This design was run with a modified .lib file in place of the original IHP SG13G2 PDK's. Gate delays, capacitances and power were changed (see the excerpt below), so these are not the results of the original IHP SG13G2. The PDK's .lef, .gds and wire RC files are unchanged.

### src/rtl/spi_pkg.sv
// rtl/spi_pkg.sv - shared SPI definitions: FSM state encoding, mode constants, default word width
package spi_pkg;

  // SPI mode 0: sclk idles low, data sampled on the rising edge
  localparam int SPI_CPOL = 0;
  localparam int SPI_CPHA = 0;

  localparam int SPI_DEF_WIDTH = 8;

  localparam logic [2:0] ST_IDLE  = 3'd0;
  localparam logic [2:0] ST_LEAD  = 3'd1;
  localparam logic [2:0] ST_XFER  = 3'd2;
  localparam logic [2:0] ST_TRAIL = 3'd3;
  localparam logic [2:0] ST_PAUSE = 3'd4;

endpackage

### src/rtl/spi_clk_tick.sv
// rtl/spi_clk_tick.sv - half-period tick generator, counter modulo CLK_DIV
//
// Ports:
//   clk, rst_n : system clock, asynchronous active-low reset
//   en         : count while high; counter held at zero while low
//   clr        : restart the half-period from zero on the next edge
//   tick       : one-cycle pulse on the last cycle of each half-period
module spi_clk_tick #(
  parameter int CLK_DIV = 2
) (
  input  logic clk,
  input  logic rst_n,
  input  logic en,
  input  logic clr,
  output logic tick
);

  localparam int CW = (CLK_DIV > 1) ? $clog2(CLK_DIV) : 1;
  localparam logic [CW-1:0] LAST = CW'(CLK_DIV - 1);

  logic [CW-1:0] cnt;

  always_ff @(posedge clk or negedge rst_n) begin
    if (!rst_n) begin
      cnt <= '0;
    end else if (clr || !en || (cnt == LAST)) begin
      cnt <= '0;
    end else begin
      cnt <= cnt + CW'(1);
    end
  end

  assign tick = en && !clr && (cnt == LAST);

endmodule

### src/rtl/spi_master.sv
// rtl/spi_master.sv - SPI mode 0 master, MSB first, one word per start request
//
// Optional burst mode: SPI_MASTER_BURST_EN (adds the cont input and PAUSE state).
//
// Ports:
//   clk, rst_n : system clock, asynchronous active-low reset
//   start      : transfer request, sampled only when idle (or paused)
//   cont       : (burst build) keep ce0 low after this word
//   tx_data    : word to send, captured on the accept edge
//   busy       : high from accept until done
//   done       : one-cycle pulse, rx_data valid from this cycle
//   rx_data    : last received word, updated only at done
//   sclk, mosi, ce0 : SPI outputs (sclk idles low, ce0 active low)
//   miso       : SPI input, sampled on the edge that raises sclk
module spi_master
  import spi_pkg::*;
#(
  parameter int WIDTH   = SPI_DEF_WIDTH,
  parameter int CLK_DIV = 2
) (
  input  logic             clk,
  input  logic             rst_n,
  input  logic             start,
`ifdef SPI_MASTER_BURST_EN
  input  logic             cont,
`endif
  input  logic [WIDTH-1:0] tx_data,
  output logic             busy,
  output logic             done,
  output logic [WIDTH-1:0] rx_data,
  output logic             sclk,
  output logic             mosi,
  output logic             ce0,
  input  logic             miso
);

  localparam int BW = $clog2(WIDTH);
  localparam logic [BW-1:0] LAST_BIT = BW'(WIDTH - 1);

  logic [2:0]       state;
  logic [WIDTH-1:0] tx_sr;
  logic [WIDTH-1:0] rx_sr;
  logic [BW-1:0]    bit_cnt;
  logic             trail_end;
  logic             tick;
  logic             tick_en;
  logic             accept;
`ifdef SPI_MASTER_BURST_EN
  logic             cont_q;
`endif

  assign accept  = start && ((state == ST_IDLE) || (state == ST_PAUSE));
  assign tick_en = (state != ST_IDLE) && (state != ST_PAUSE);

  spi_clk_tick #(.CLK_DIV(CLK_DIV)) u_tick (
    .clk   (clk),
    .rst_n (rst_n),
    .en    (tick_en),
    .clr   (accept),
    .tick  (tick)
  );

  always_ff @(posedge clk or negedge rst_n) begin
    if (!rst_n) begin
      state     <= ST_IDLE;
      tx_sr     <= '0;
      rx_sr     <= '0;
      bit_cnt   <= '0;
      trail_end <= 1'b0;
      busy      <= 1'b0;
      done      <= 1'b0;
      rx_data   <= '0;
      sclk      <= 1'b0;
      mosi      <= 1'b0;
      ce0       <= 1'b1;
`ifdef SPI_MASTER_BURST_EN
      cont_q    <= 1'b0;
`endif
    end else begin
      done <= 1'b0;
      if (accept) begin
        tx_sr   <= tx_data;
        mosi    <= tx_data[WIDTH-1];
        ce0     <= 1'b0;
        busy    <= 1'b1;
        bit_cnt <= '0;
        // A paused burst already satisfied the select lead time
        state   <= (state == ST_PAUSE) ? ST_XFER : ST_LEAD;
`ifdef SPI_MASTER_BURST_EN
        cont_q  <= cont;
`endif
      end else begin
        case (state)
          ST_IDLE: ;
          ST_LEAD: begin
            if (tick) state <= ST_XFER;
          end
          ST_XFER: begin
            if (tick) begin
              if (!sclk) begin
                sclk  <= 1'b1;
                rx_sr <= {rx_sr[WIDTH-2:0], miso};
              end else begin
                sclk <= 1'b0;
                if (bit_cnt == LAST_BIT) begin
                  // mosi keeps the last bit after the word
`ifdef SPI_MASTER_BURST_EN
                  if (cont_q) begin
                    done    <= 1'b1;
                    busy    <= 1'b0;
                    rx_data <= rx_sr;
                    state   <= ST_PAUSE;
                  end else begin
                    state <= ST_TRAIL;
                  end
`else
                  state <= ST_TRAIL;
`endif
                end else begin
                  bit_cnt <= bit_cnt + BW'(1);
                  tx_sr   <= tx_sr << 1;
                  mosi    <= tx_sr[WIDTH-2];
                end
              end
            end
          end
          ST_TRAIL: begin
            // Hold CLK_DIV cycles, then release ce0 and report on the following edge
            if (trail_end) begin
              trail_end <= 1'b0;
              ce0       <= 1'b1;
              busy      <= 1'b0;
              done      <= 1'b1;
              rx_data   <= rx_sr;
              state     <= ST_IDLE;
            end else if (tick) begin
              trail_end <= 1'b1;
            end
          end
`ifdef SPI_MASTER_BURST_EN
          ST_PAUSE: ;
`endif
          default: state <= ST_IDLE;
        endcase
      end
    end
  end

endmodule

### config.mk
export PLATFORM = ihp-sg13g2
export DESIGN_NAME = spi_master
export DESIGN_NICKNAME = d
export VERILOG_FILES = /design/src/rtl/spi_pkg.sv /design/src/rtl/spi_clk_tick.sv /design/src/rtl/spi_master.sv
export SDC_FILE = /design/constraint.sdc
export NUM_CORES = 1
export LEC_CHECK = 0
export BUFFER_PORTS_ARGS = -buffer_cell sg13g2_buf_2
export CORE_ASPECT_RATIO = 1.4
export CORE_MARGIN = 20
export CORE_UTILIZATION = 49
export DETAILED_ROUTE_END_ITERATION = 7
export LIB_FILES = /design/modified/sg13g2_stdcell_typ_1p20V_25C.lib
export PLACE_DENSITY = 0.75
export SYNTH_ARGS = -nofsm -noshare
export SYNTH_HDL_FRONTEND = slang
export SYNTH_HIERARCHICAL = 1
export SYNTH_SLANG_ARGS = --single-unit
### constraint.sdc
create_clock -name clk -period 2.6 [get_ports clk]
set_clock_uncertainty 0.1 [all_clocks]
set_input_delay 0.26 -clock clk [delete_from_list [all_inputs] [get_ports clk]]
set_output_delay 0.26 -clock clk [all_outputs]
set_load 0.005 [all_outputs]
### ihp-sg13g2_excerpts/config.mk
# From ihp-sg13g2/config.mk (excerpt)
# The design's config.mk overrides what is set with ?=.
export DONT_USE_CELLS += \
sg13g2_lgcp_1 \
sg13g2_sighold \
sg13g2_slgcp_1 \
sg13g2_dfrbp_2
export IO_PLACER_V ?= Metal2
export IO_PLACER_H ?= Metal3
export CORE_MARGIN ?= 17.5
export PLACE_DENSITY ?= 0.65
export MIN_ROUTING_LAYER    ?= Metal2
export MAX_ROUTING_LAYER    ?= Metal5
### ihp-sg13g2_excerpts/tech.lef
# From ihp-sg13g2/lef/sg13g2_tech.lef (excerpt)
LAYER Metal1
  TYPE ROUTING ;
  DIRECTION HORIZONTAL ;
  PITCH 0.42 ;
  WIDTH 0.16 ;
END Metal1
LAYER Metal2
  TYPE ROUTING ;
  DIRECTION VERTICAL ;
  PITCH 0.48 ;
  WIDTH 0.20 ;
END Metal2
LAYER Metal3
  TYPE ROUTING ;
  DIRECTION HORIZONTAL ;
  PITCH 0.42 ;
  WIDTH 0.20 ;
END Metal3
LAYER Metal4
  TYPE ROUTING ;
  DIRECTION VERTICAL ;
  PITCH 0.48 ;
  WIDTH 0.20 ;
END Metal4
LAYER Metal5
  TYPE ROUTING ;
  DIRECTION HORIZONTAL ;
  PITCH 0.42 ;
  WIDTH 0.20 ;
END Metal5
# From ihp-sg13g2/lef/sg13g2_stdcell.lef (excerpt)
SITE CoreSite
  CLASS CORE ;
  SIZE 0.48 BY 3.78 ;
END CoreSite
### ihp-sg13g2_excerpts/setRC.tcl
# From ihp-sg13g2/setRC.tcl (excerpt)
# Resistance in kohm and capacitance in pF, per um of wire. Final timing uses extracted values instead.
set_layer_rc -layer Metal2 -resistance 2.53519E-03 -capacitance 1.69121E-04
set_layer_rc -layer Metal3 -resistance 1.54329E-03 -capacitance 1.82832E-04
set_layer_rc -layer Metal4 -resistance 6.31424E-04 -capacitance 1.66454E-04
set_layer_rc -layer Metal5 -resistance 6.84051E-04 -capacitance 8.57431E-05
set_wire_rc -signal -resistance 2.07259E-03 -capacitance 1.73072E-04
set_wire_rc -clock -resistance 2.48603E-03 -capacitance 1.44812E-04
### ihp-sg13g2_excerpts/modified/cells.lib
/* Modified .lib (not the original IHP SG13G2 values) */
/* Excerpt of the modified library that the flow read. Cells: for some kinds of gate, the type with
   the most instances after synthesis of run 1. It also covers part of the worst setup path after
   synthesis of run 1. Some of that path's arcs have their delay table, with only the index points
   near the path's slews and loads. Where several tables fit an arc's edges, the slowest sets its
   delay; tables that set no delay on this path are left out. Further tables are examples, with
   their first few index points only. Other cells, attributes and tables are omitted. */
/* /design/modified/sg13g2_stdcell_typ_1p20V_25C.lib (modified) */
library (sg13g2_stdcell_typ_1p20V_25C) {
  delay_model : table_lookup;
  capacitive_load_unit (1,pf);
  leakage_power_unit : "1pW";
  time_unit : "1ns";
  voltage_unit : "1V";
  input_threshold_pct_fall : 50;
  input_threshold_pct_rise : 50;
  nom_voltage : 1.2;
  output_threshold_pct_fall : 50;
  output_threshold_pct_rise : 50;
  slew_lower_threshold_pct_fall : 20;
  slew_lower_threshold_pct_rise : 20;
  slew_upper_threshold_pct_fall : 80;
  slew_upper_threshold_pct_rise : 80;
  power_lut_template (POWER_7x7ds1) {
    variable_1 : input_transition_time;
    variable_2 : total_output_net_capacitance;
  }
  lu_table_template (TIMING_DELAY_7x7ds1) {
    variable_1 : input_net_transition;
    variable_2 : total_output_net_capacitance;
  }
  power_lut_template (passive_POWER_7x1ds1) {
    variable_1 : input_transition_time;
  }
  cell (sg13g2_a21oi_1) {
    area : 9.072;
    cell_leakage_power : 216.362;
    pin (Y) {
      direction : "output";
      function : "!((A1*A2)+B1)";
      max_capacitance : 0.3;
      timing () {
        related_pin : "A1";
        timing_sense : negative_unate;
        timing_type : combinational;
        cell_rise (TIMING_DELAY_7x7ds1) {
          index_1 ("0.0186, 0.0966, 0.174");
          index_2 ("0.001, 0.0234");
          values ( \
            "0.0764636, 0.291286", \
            "0.118416, 0.344194", \
            "0.141381, 0.388677" \
          );
        }
      }
    }
    pin (A1) {
      direction : "input";
      capacitance : 0.00385782;
    }
    pin (A2) {
      direction : "input";
      capacitance : 0.00390335;
    }
    pin (B1) {
      direction : "input";
      capacitance : 0.00368421;
    }
  }
  cell (sg13g2_and3_1) {
    area : 12.7008;
    cell_leakage_power : 227.326;
    pin (X) {
      direction : "output";
      function : "(A*B*C)";
      max_capacitance : 0.3;
      timing () {
        related_pin : "A";
        timing_sense : positive_unate;
        timing_type : combinational;
        cell_rise (TIMING_DELAY_7x7ds1) {
          index_1 ("0.0186, 0.0966, 0.174");
          index_2 ("0.001, 0.0234");
          values ( \
            "0.140245, 0.258192", \
            "0.189852, 0.308596", \
            "0.225964, 0.347103" \
          );
        }
      }
    }
    pin (A) {
      direction : "input";
      capacitance : 0.00240893;
    }
    pin (B) {
      direction : "input";
      capacitance : 0.00238869;
    }
    pin (C) {
      direction : "input";
      capacitance : 0.00239636;
    }
  }
  cell (sg13g2_buf_1) {
    area : 7.2576;
    cell_leakage_power : 179.817;
    pin (X) {
      direction : "output";
      function : "A";
      max_capacitance : 0.3;
      timing () {
        related_pin : "A";
        timing_sense : positive_unate;
        timing_type : combinational;
        cell_rise (TIMING_DELAY_7x7ds1) {
          index_1 ("0.0186, 0.0966, 0.174");
          index_2 ("0.001, 0.0234");
          values ( \
            "0.0492039, 0.114162", \
            "0.0821446, 0.147736", \
            "0.10275, 0.169071" \
          );
        }
      }
    }
    pin (A) {
      direction : "input";
      capacitance : 0.00276134;
    }
  }
  cell (sg13g2_dfrbpq_1) {
    area : 48.9888;
    cell_leakage_power : 750.459;
    pin (Q) {
      direction : "output";
      function : "IQ";
      max_capacitance : 0.3;
      timing () {
        related_pin : "CLK";
        timing_sense : non_unate;
        timing_type : rising_edge;
        cell_rise (TIMING_DELAY_7x7ds1) {
          index_1 ("0.0186, 0.0966");
          index_2 ("0.0234, 0.039, 0.0648");
          values ( \
            "0.217125, 0.259575, 0.330007", \
            "0.254508, 0.297071, 0.367153" \
          );
        }
      }
    }
    pin (CLK) {
      direction : "input";
      capacitance : 0.00299125;
      internal_power () {
        rise_power (passive_POWER_7x1ds1) {
          index_1 ("0.0186, 0.0966, 0.174");
          values ( \
            "0.01889, 0.0182295, 0.0182746" \
          );
        }
      }
    }
    pin (D) {
      direction : "input";
      capacitance : 0.00153319;
    }
    pin (RESET_B) {
      direction : "input";
      capacitance : 0.00549359;
    }
    ff (IQ,IQN) {
      clear : "RESET_B'";
      clocked_on : "CLK";
      next_state : "D";
    }
  }
  cell (sg13g2_inv_1) {
    area : 5.4432;
    cell_leakage_power : 107.735;
    pin (Y) {
      direction : "output";
      function : "!(A)";
      max_capacitance : 0.3;
      timing () {
        related_pin : "A";
        timing_sense : negative_unate;
        timing_type : combinational;
        cell_fall (TIMING_DELAY_7x7ds1) {
          index_1 ("0.0966, 0.174");
          index_2 ("0.001, 0.0234, 0.039, 0.0648");
          values ( \
            "0.0384937, 0.114314, 0.150818, 0.20725", \
            "0.0488946, 0.147338, 0.190287, 0.252062" \
          );
        }
      }
    }
    pin (A) {
      direction : "input";
      capacitance : 0.00283878;
    }
  }
  cell (sg13g2_mux2_1) {
    area : 18.144;
    cell_leakage_power : 236.485;
    pin (X) {
      direction : "output";
      function : "(!S*A0)+(S*A1)";
      max_capacitance : 0.3;
      internal_power () {
        related_pin : "S";
        rise_power (POWER_7x7ds1) {
          index_1 ("0.0186, 0.0966, 0.174");
          index_2 ("0.001, 0.0234");
          values ( \
            "0.0110737, 0.011538", \
            "0.0109622, 0.011403", \
            "0.0109242, 0.0112786" \
          );
        }
      }
    }
    pin (A0) {
      direction : "input";
      capacitance : 0.00378155;
    }
    pin (A1) {
      direction : "input";
      capacitance : 0.00392307;
    }
    pin (S) {
      direction : "input";
      capacitance : 0.00686842;
    }
  }
  cell (sg13g2_mux2_2) {
    area : 19.9584;
    pin (X) {
      direction : "output";
      function : "(!S*A0)+(S*A1)";
      max_capacitance : 0.6;
      timing () {
        related_pin : "S";
        timing_sense : negative_unate;
        timing_type : combinational;
        when : "(A0 * !A1)";
        cell_fall (TIMING_DELAY_7x7ds1) {
          index_1 ("0.174, 0.3294, 0.6408");
          index_2 ("0.001, 0.0468");
          values ( \
            "0.244671, 0.334335", \
            "0.279603, 0.369216", \
            "0.330589, 0.420033" \
          );
        }
      }
    }
    pin (A0) {
      direction : "input";
      capacitance : 0.00377003;
    }
    pin (A1) {
      direction : "input";
      capacitance : 0.00391037;
    }
    pin (S) {
      direction : "input";
      capacitance : 0.00685736;
    }
  }
  cell (sg13g2_nand2_1) {
    area : 7.2576;
    cell_leakage_power : 89.3702;
    pin (Y) {
      direction : "output";
      function : "!(A*B)";
      max_capacitance : 0.3;
      internal_power () {
        related_pin : "B";
        rise_power (POWER_7x7ds1) {
          index_1 ("0.0186, 0.0966");
          index_2 ("0.001, 0.0234");
          values ( \
            "0.00314577, 0.0033837", \
            "0.00289975, 0.00316417" \
          );
        }
      }
    }
    pin (A) {
      direction : "input";
      capacitance : 0.00392486;
    }
    pin (B) {
      direction : "input";
      capacitance : 0.00405024;
    }
  }
  cell (sg13g2_nand3b_1) {
    area : 12.7008;
    pin (Y) {
      direction : "output";
      function : "!(!A_N*B*C)";
      max_capacitance : 0.3;
      timing () {
        related_pin : "C";
        timing_sense : negative_unate;
        timing_type : combinational;
        cell_fall (TIMING_DELAY_7x7ds1) {
          index_1 ("0.174, 0.3294, 0.6408");
          index_2 ("0.001, 0.0234, 0.039");
          values ( \
            "0.162069, 0.402315, 0.553261", \
            "0.199151, 0.473621, 0.633138", \
            "0.248116, 0.5922, 0.771039" \
          );
        }
      }
    }
    pin (A_N) {
      direction : "input";
      capacitance : 0.00302268;
    }
    pin (B) {
      direction : "input";
      capacitance : 0.0040434;
    }
    pin (C) {
      direction : "input";
      capacitance : 0.00406618;
    }
  }
  cell (sg13g2_nor2_1) {
    area : 7.2576;
    cell_leakage_power : 101.167;
    pin (Y) {
      direction : "output";
      function : "!(A+B)";
      max_capacitance : 0.3;
    }
    pin (A) {
      direction : "input";
      capacitance : 0.00398329;
    }
    pin (B) {
      direction : "input";
      capacitance : 0.00382397;
    }
  }
  cell (sg13g2_nor3_2) {
    area : 16.3296;
    pin (Y) {
      direction : "output";
      function : "!(A+B+C)";
      max_capacitance : 0.6;
      timing () {
        related_pin : "B";
        timing_sense : negative_unate;
        timing_type : combinational;
        cell_rise (TIMING_DELAY_7x7ds1) {
          index_1 ("0.174, 0.3294, 0.6408, 1.263");
          index_2 ("0.001, 0.0468, 0.078");
          values ( \
            "0.135985, 0.425324, 0.606176", \
            "0.15958, 0.490826, 0.676103", \
            "0.189247, 0.60139, 0.805571", \
            "0.234308, 0.766079, 1.01044" \
          );
        }
      }
      timing () {
        related_pin : "C";
        timing_sense : negative_unate;
        timing_type : combinational;
        cell_rise (TIMING_DELAY_7x7ds1) {
          index_1 ("0.0186, 0.0966");
          index_2 ("0.001, 0.0468");
          values ( \
            "0.0606502, 0.332119", \
            "0.0910809, 0.370519" \
          );
        }
      }
    }
    pin (A) {
      direction : "input";
      capacitance : 0.00754519;
    }
    pin (B) {
      direction : "input";
      capacitance : 0.00753486;
    }
    pin (C) {
      direction : "input";
      capacitance : 0.00729912;
    }
  }
  cell (sg13g2_o21ai_1) {
    area : 9.072;
    cell_leakage_power : 174.763;
    pin (Y) {
      direction : "output";
      function : "!((A1+A2)*B1)";
      max_capacitance : 0.3;
      timing () {
        related_pin : "A1";
        timing_sense : negative_unate;
        timing_type : combinational;
        cell_rise (TIMING_DELAY_7x7ds1) {
          index_1 ("0.0186, 0.0966");
          index_2 ("0.001, 0.0234");
          values ( \
            "0.104941, 0.351094", \
            "0.149697, 0.40197" \
          );
        }
      }
    }
    pin (A1) {
      direction : "input";
      capacitance : 0.00300068;
    }
    pin (A2) {
      direction : "input";
      capacitance : 0.00297313;
    }
    pin (B1) {
      direction : "input";
      capacitance : 0.00285657;
    }
  }
  cell (sg13g2_xnor2_1) {
    area : 14.5152;
    cell_leakage_power : 334.999;
    pin (Y) {
      direction : "output";
      function : "!(A^B)";
      max_capacitance : 0.3;
      timing () {
        related_pin : "A";
        timing_sense : non_unate;
        timing_type : combinational;
        cell_rise (TIMING_DELAY_7x7ds1) {
          index_1 ("0.0186, 0.0966, 0.174");
          index_2 ("0.001, 0.0234, 0.039");
          values ( \
            "0.0707149, 0.24234, 0.359251", \
            "0.106519, 0.284158, 0.401543", \
            "0.128761, 0.320277, 0.438676" \
          );
        }
      }
    }
    pin (A) {
      direction : "input";
      capacitance : 0.00624019;
    }
    pin (B) {
      direction : "input";
      capacitance : 0.00564802;
    }
  }
}
The following results are with the modified .lib, not the original.
# == Cells and area after synthesis of run 1, for the excerpt's cell types ==
# synth_cell_usage
cell_type,n,total_area_um2
dfrbpq_1,35,1714.6
mux2_1,23,417.3
mux2_2,7,139.7
nand2_1,7,50.8
inv_1,6,32.7
o21ai_1,4,36.3
nor2_1,4,29.0
nor3_2,3,49.0
and3_1,2,25.4
a21oi_1,2,18.1
xnor2_1,1,14.5
nand3b_1,1,12.7
buf_1,1,7.3
types not in the excerpt (8),13,132.5
total,109,2679.9

# == Slew, load and delay along the worst setup path after synthesis of run 1 ==
# No wires, ideal clock.
# synth_path_start
path_kind,register to register
launch_clk_at_ns,0.0000
# synth_arcs
cell_type,pins,edge_in_out,in_slew_ns,load_pF,arc_delay_ns,out_arrival_ns
dfrbpq_1,CLK to Q,rise to rise,0.0000,0.0274,0.2191,0.2191
nor2_1,B to Y,rise to fall,0.1168,0.0105,0.1061,0.3252
nand2_1,B to Y,fall to rise,0.0749,0.0099,0.1199,0.4451
inv_1,A to Y,rise to fall,0.0998,0.0254,0.1203,0.5654
nor3_2,C to Y,fall to rise,0.0921,0.0167,0.1852,0.7506
nand3b_1,C to Y,rise to fall,0.1930,0.0268,0.4443,1.1949
nor3_2,B to Y,fall to rise,0.3964,0.0557,0.5688,1.7637
mux2_2,S to X,rise to fall,0.5289,0.0039,0.3179,2.0816
mux2_1,A1 to X,fall to fall,0.0503,0.0015,0.1274,2.2089
# synth_path_end
t_arrival_ns,2.2089
required_time_ns,2.3789
path_slack_ns,0.1700

The following results are with the modified .lib, not the original.
==> results of run 1 <==
-- cells in the mapped netlist --
master	number	area, µm²
dfrbpq_1	35	1710
inv_1	6	32.7
a221oi_1	1	14.5
mux2_2	7	140
buf_1	1	7.26
nand2b_1	2	18.1
nand3_1	4	36.3
nor2_1	4	29.0
a21o_1	1	12.7
nor2b_1	1	9.07
and3_1	2	25.4
mux2_1	23	417
nor3_2	3	49.0
o21ai_1	4	36.3
nand3b_1	1	12.7
nor3_1	1	9.07
nand2_1	7	50.8
xnor2_1	1	14.5
nor2_2	1	10.9
a21oi_1	2	18.1
inv_4	2	21.8
-- worst max-delay path: cells and delay by family (launching register included) --
family        cells  cell delay, ns
mux               2            0.41
simple gates      5            1.08
buf+inv           2            0.45
flops             1            0.25
-- cell type report --
| type | count | share of cell area [%] |
|---|---|---|
| Sequential cell | 35 | 54.6 |
| Inverter | 8 | 1.73 |
| Multi-Input combinational cell | 65 | 29.0 |
| Timing Repair Buffer | 33 | 9.02 |
| Clock buffer | 14 | 5.61 |
-- where the power goes --
part / internal (W) / switching (W) / total [W]
Sequential: 0.00171 / 0.000102 / 0.00181
Combinational: 0.000290 / 0.000172 / 0.000462
Clock: 0.000176 / 0.000131 / 0.000307
-- state kept, by name, indices dropped and copies added, names as in the netlist --
| name | flops |
|---|---|
| rx_data | 8 |
| rx_sr | 8 |
| tx_sr | 7 |
| bit_cnt | 3 |
| state | 2 |
| busy | 1 |
| ce0 | 1 |
| done | 1 |
| mosi | 1 |
| sclk | 1 |
| trail_end | 1 |
| u_tick/cnt | 1 |
-- per-layer routing --
| metal | track usage, % | wire [µm] |
|---|---|---|
| Metal2 | 12.8 | 2300 |
| Metal3 | 6.55 | 1750 |
| Metal4 | 0 | 31 |
| Metal5 | 0 | 0 |
-- cell families (layout without fill, tap and decap cells) --
group | Yosys count | in the layout
AOI/OAI and AO/OA | 8 | 8
DFF | 35 | 35
xor gates and xnor gates | 1 | 1
buffers and inverters | 9 | 55
muxes | 30 | 30
and+or+nand+nor | 26 | 26
-- through the flow --
stage,utilization [%],area [µm²],cells
after floorplan,-,2680,109
after global routing,61.0,3140,155
final,61.0,3140,155
after CTS,60.8,3130,155
after detailed placement,57.4,2960,141
after global placement,57.4,2960,141
-- worst paths after layout --
path                                           to  slack (ns)  depth (start not counted)
min reg2reg                  u_tick/cnt$_DFF_PN0_        0.23                          1
min                        rx_data[3]$_DFFE_PN0P_        0.14                          1
max reg2reg                  tx_sr[5]$_DFFE_PN0P_        0.18                          9
max in group asynchronous    u_tick/cnt$_DFF_PN0_        1.73                          3
max                          tx_sr[5]$_DFFE_PN0P_        0.18                          9
min in group clk           bit_cnt[1]$_DFFE_PN0P_        0.14                          2
==> run metrics, run 1 <==
Total Negative Setup Slacks 0 ns; maximum VDD drop ~0.0058 V; post-route worst setup slack between 0.15 and 0.2 ns; multiplexer share of the synthesized area about a fifth; Post-layout nets approximately 160; gate count of the mapped netlist 109; horizontal die dimension about 100 µm; Longest Clk Path Bufs 2; num rows 22; wire length of the first global-routing pass between 6 and 7 mm; TritonCTS clock tree done; final count of pins violating max slew 0; number of warnings reported in the yosys synthesis log 4; R2R Path Start state[1]$_DFFE_PN0P_; required time at the worst-slack endpoint 2.60 ns; Multi-input gate area approximately 910 µm²; mean number of vias per cell 6.01; Worst Tran Pin Value 0.432 ns; leading cell types in the layout, fill and taps excluded dfrbpq_1, buf_2, mux2_1; crit path launch state[1]$_DFFE_PN0P_; maximum fanout along the worst path 8; post-synthesis to final-layout area growth 17.1%; overall fraction of global-route tracks in use under 10%; clock root buffer buf_4; first-pass iteration count of the detailed router 3; number of global-route vias before repair 999; final global-route overflow total 0; number of storage elements in the synthesis netlist 35; Routed wire per std cell 26.3 µm; cell seen most often among critical-path stages nor3_2; endpoint arrival time on the critical path ~2.4 ns; synthesized net count between 100 and 150; unique cell type count in the Yosys netlist 21; combined area of all synthesized cells 2680 µm²; Compound-Gate Fraction of Synth Area around 3%; Final GP Congestion 0.492; sequential cell area fraction in the yosys report 64.0%; pwr/cell area roughly 820 nW/µm²; leakage power total roughly 200 nW; layout filler cell count ~240; Final Routed Wirelength about 4.1 mm; routed via count roughly 930; Fin. Hold Viols 0; DRC violations left 0; number of gates resized after cts 0; parity-gate share of the synthesized area counting xor and xnor cells less than 1%; number of max-cap violations 0; Critical Path Max Stage Delay around 0.30 ns; run status complete, no violations; class of the most critical setup path reg -> reg; share of final-layout standard cells stronger than drive strength 1 between 30% and 40%; cell at the slowest stage of the critical path nand3b_1; quantity of I/O buffers inserted on ports 24; well-tap cell count 0; slew margin rel. just over 80%; Post-Route Hold Slack approximately 0.14 ns; highest attainable clock frequency slightly above 0.4 GHz; antenna violations before repair 0; final setup vio count 0; Min Clock Period, post-route 2.42 ns; clock network latency to the later pin of the worst-skew pair 0.22 ns; share of the clock period used by the worst path just over 90%; setup repair after global routing missed its margin no; Final Power about 0.0026 W; CP endpoint kind flip-flop; total inserted antenna cells 0; post-detailed-placement half-perimeter wirelength about 3.1 mm; pins over their fanout limit 0; remaining antenna violation count after routing 0; chip height 128 µm; total clock buffers created by CTS 9; initial drt markers 55; largest net degree at the start of global routing 9; worst slack at placement between 0.2 and 0.25 ns; hold buffer count at CTS 0; Worst Hold Class in -> async; CTS clk-pin slew, worst paths ~0.040 ns; area inside the core boundary 5150 µm²; number of clock sinks seen by CTS 35; Register Area approximately 1700 µm²; Mean Syn Cell Area 24.6 µm²; element type at the critical path start flip-flop; post-CTS setup buffer count 0; cells along the critical path nor2_1, nand2_1, inv_1, nor3_2, nand3b_1, nor3_2, buf_1, mux2_2, mux2_1; initial core utilization 52.0%; combinational family with the most area after synthesis multiplexers; CTS H-tree lvls 3; simple-gate portion of the synthesized area 9.34%; DIE AREA ~13000 µm²; most frequent standard cell in the layout excluding fill and tap cells dfrbpq_1; I/O Pins 25
Note: power is estimated with default switching activity, not from simulation.
==> run 2, diff against run 1 <==
- CORE_ASPECT_RATIO: 1.4 -> not set
The following results are with the modified .lib, not the original.
==> run 2 against run 1 <==
  * Register-to-register slack improved by 0.11 ns
  * Critical path depth rose by 1
  * Via count rose by 2.1%
  * Maximum frequency rose by 4.9%
  * Global-route usage rose by 0.36 points
  * Sequential share of layout area did not move
  * Combinational power barely moved
  * Largest cell class unchanged
  * Final area did not move
==> run metrics, run 2 (synthesis gave the netlist of run 1 again) <==
cells along the critical path nor2_1, nand2_1, inv_1, nor3_2, nand3b_1, buf_1, nor3_2, buf_1, mux2_2, mux2_1; share of the clock period used by the worst path 88.6% (-4.3 points); Final GP Congestion 0.485 (-1.5%); Total Negative Setup Slacks 0 ns (unchanged); final global-route overflow total 0 (unchanged); total placed instance area 2960 µm² (+0.25%); area inside the core boundary 5000 µm² (-3.0%); mean number of vias per cell 6.10 (+1.5%); total clock buffers created by CTS 9 (unchanged); post-detailed-placement half-perimeter wirelength 3.18 mm (+2.8%); initial core utilization 53.6% (+1.6 points); maximum fanout along the worst path 8 (unchanged); Longest Clk Path Bufs 2 (unchanged); hold buffer count at CTS 0 (unchanged); required time at the worst-slack endpoint 2.60 ns (about the same); initial drt markers 40 (-27%); final setup vio count 0 (unchanged); number of gates resized after cts 0 (unchanged); wire length of the first global-routing pass 6.62 mm (+3.8%); Worst Hold Class in -> reg; num rows 18 (-18%); leakage power total 179 nW (-8.4%); Final Routed Wirelength 4.26 mm (+4.4%); number of global-route vias before repair 1019 (+2.0%); Fin. Hold Viols 0 (unchanged); number of max-cap violations 0 (unchanged); CP delay by family, top simple AND/OR/NAND/NOR gates; DRC violations left 0 (unchanged); Min Clock Period, post-route 2.30 ns (-0.113 ns); leading cell types in the layout, fill and taps excluded dfrbpq_1, buf_2, mux2_1; count of buffer and inverter cells on the critical path 3 (+1); R2R Path Start state[1]$_DFFE_PN0P_; CTS clk-pin slew, worst paths 0.04 ns (about the same); cell at the slowest stage of the critical path buf_1; run status complete, no violations; DIE AREA 13000 µm² (-0.64%); number of clock sinks seen by CTS 35 (unchanged); element type at the critical path start flip-flop; maximum VDD drop 0.00342 V (-41%); hold path startpoint tx_data[4]; chip height 114 µm (-11%); Worst Tran Pin Value 0.433 ns (+0.000236 ns); share of final-layout standard cells stronger than drive strength 1 32.7% (-0.86 points); antenna violations before repair 0 (unchanged); total inserted antenna cells 0 (unchanged); largest registers rx_data: 8 flops, rx_sr: 8 flops, tx_sr: 7 flops; routed via count 951 (+2.1%); largest net degree at the start of global routing 9 (unchanged); pwr/cell area 824 nW/µm² (+0.32%); TritonCTS clock tree done; routed wire length on Metal3 1.74 mm (-0.51%); I/O Pins 25 (unchanged); pins over their fanout limit 0 (unchanged); first-pass iteration count of the detailed router 4 (+1); horizontal die dimension 114 µm (+11%); slew margin rel. 82.7% (about the same); design area 3140 µm² (unchanged); FF-to-FF setup slack 0.30 ns (+0.11 ns); Critical Path Max Stage Delay 0.28 ns (-0.02 ns); post-synthesis to final-layout area growth 17.1% (unchanged); Metal2 Wirelength 2.43 mm (+5.3%); Routed wire per std cell 27.3 µm (+3.7%); most frequent standard cell in the layout excluding fill and tap cells dfrbpq_1; post-CTS setup buffer count 0 (unchanged); highest attainable clock frequency 0.434 GHz (+4.9%); layout filler cell count 248 (+1.6%); CP endpoint kind flip-flop; sum of Metal4 wire segment lengths after detailed routing 95 µm (+210%); setup repair after global routing missed its margin no; quantity of I/O buffers inserted on ports 24 (unchanged); overall fraction of global-route tracks in use 4.95% (+0.36 points); clock network latency to the later pin of the worst-skew pair 0.22 ns (about the same); Post-layout nets 165 (+0.61%); CTS H-tree lvls 3 (unchanged); crit path launch state[1]$_DFFE_PN0P_; remaining antenna violation count after routing 0 (unchanged); clock root buffer buf_4; endpoint arrival time on the critical path 2.31 ns (-0.11 ns); well-tap cell count 0 (unchanged); final count of pins violating max slew 0 (unchanged); class of the most critical setup path reg -> reg
==> run 2: cell count changes in the layout (fill, tap and decap cells not counted), sizes merged <==
cell,delta
buf,+1
==> run 2: report_power, final <==
| group | total (W) | switching, W | internal [W] |
|---|---|---|---|
| combinational | 0.000465 | 0.000174 | 0.000291 |
| clock | 0.000311 | 0.000135 | 0.000176 |
| sequential | 0.00181 | 0.000104 | 0.00171 |
| total | 0.00259 | 0.000412 | 0.00217 |
==> run 2: path summary, 6_finish.rpt <==
path                                          end  cells after the start
setup / recovery             tx_sr[2]$_DFFE_PN0P_                     10
hold / removal               tx_sr[4]$_DFFE_PN0P_                      2
hold reg to reg              u_tick/cnt$_DFF_PN0_                      1
setup reg to reg             tx_sr[2]$_DFFE_PN0P_                     10
max in group asynchronous  rx_data[3]$_DFFE_PN0P_                      3
min in group asynchronous    state[0]$_DFFE_PN0P_                      1
==> run 2: per-layer routing <==
metal	GRT usage, %	part of all wire (%)	vias up
Metal1	-	-	499
Metal2	13.3	57	436
Metal3	7.30	41	16
Metal4	0	2.2	0
Metal5	0	0	-
==> run 2: final cells by class <==
| cell class | count | area [µm²] | area share [%] |
|---|---|---|---|
| clock buffer | 14 | 176 | 5.61 |
| inverter | 8 | 54.4 | 1.73 |
| multi-input combinational | 65 | 904 | 28.8 |
| sequential | 35 | 1710 | 54.6 |
| timing repair buffer | 34 | 290 | 9.25 |
==> run 2: per-stage QoR <==
step	power (W)	util [%]	worst slack [ns]	instances	hold WS [ns]
floorplan	0.00215	-	0.170	109	0.202
global placement	0.00226	59.3	0.459	142	0.216
detailed placement	0.00229	59.3	0.335	142	0.213
CTS	0.00260	62.8	0.305	156	0.132
global route	0.00267	62.8	0.0901	156	0.122
finish	0.00259	62.8	0.297	156	0.141
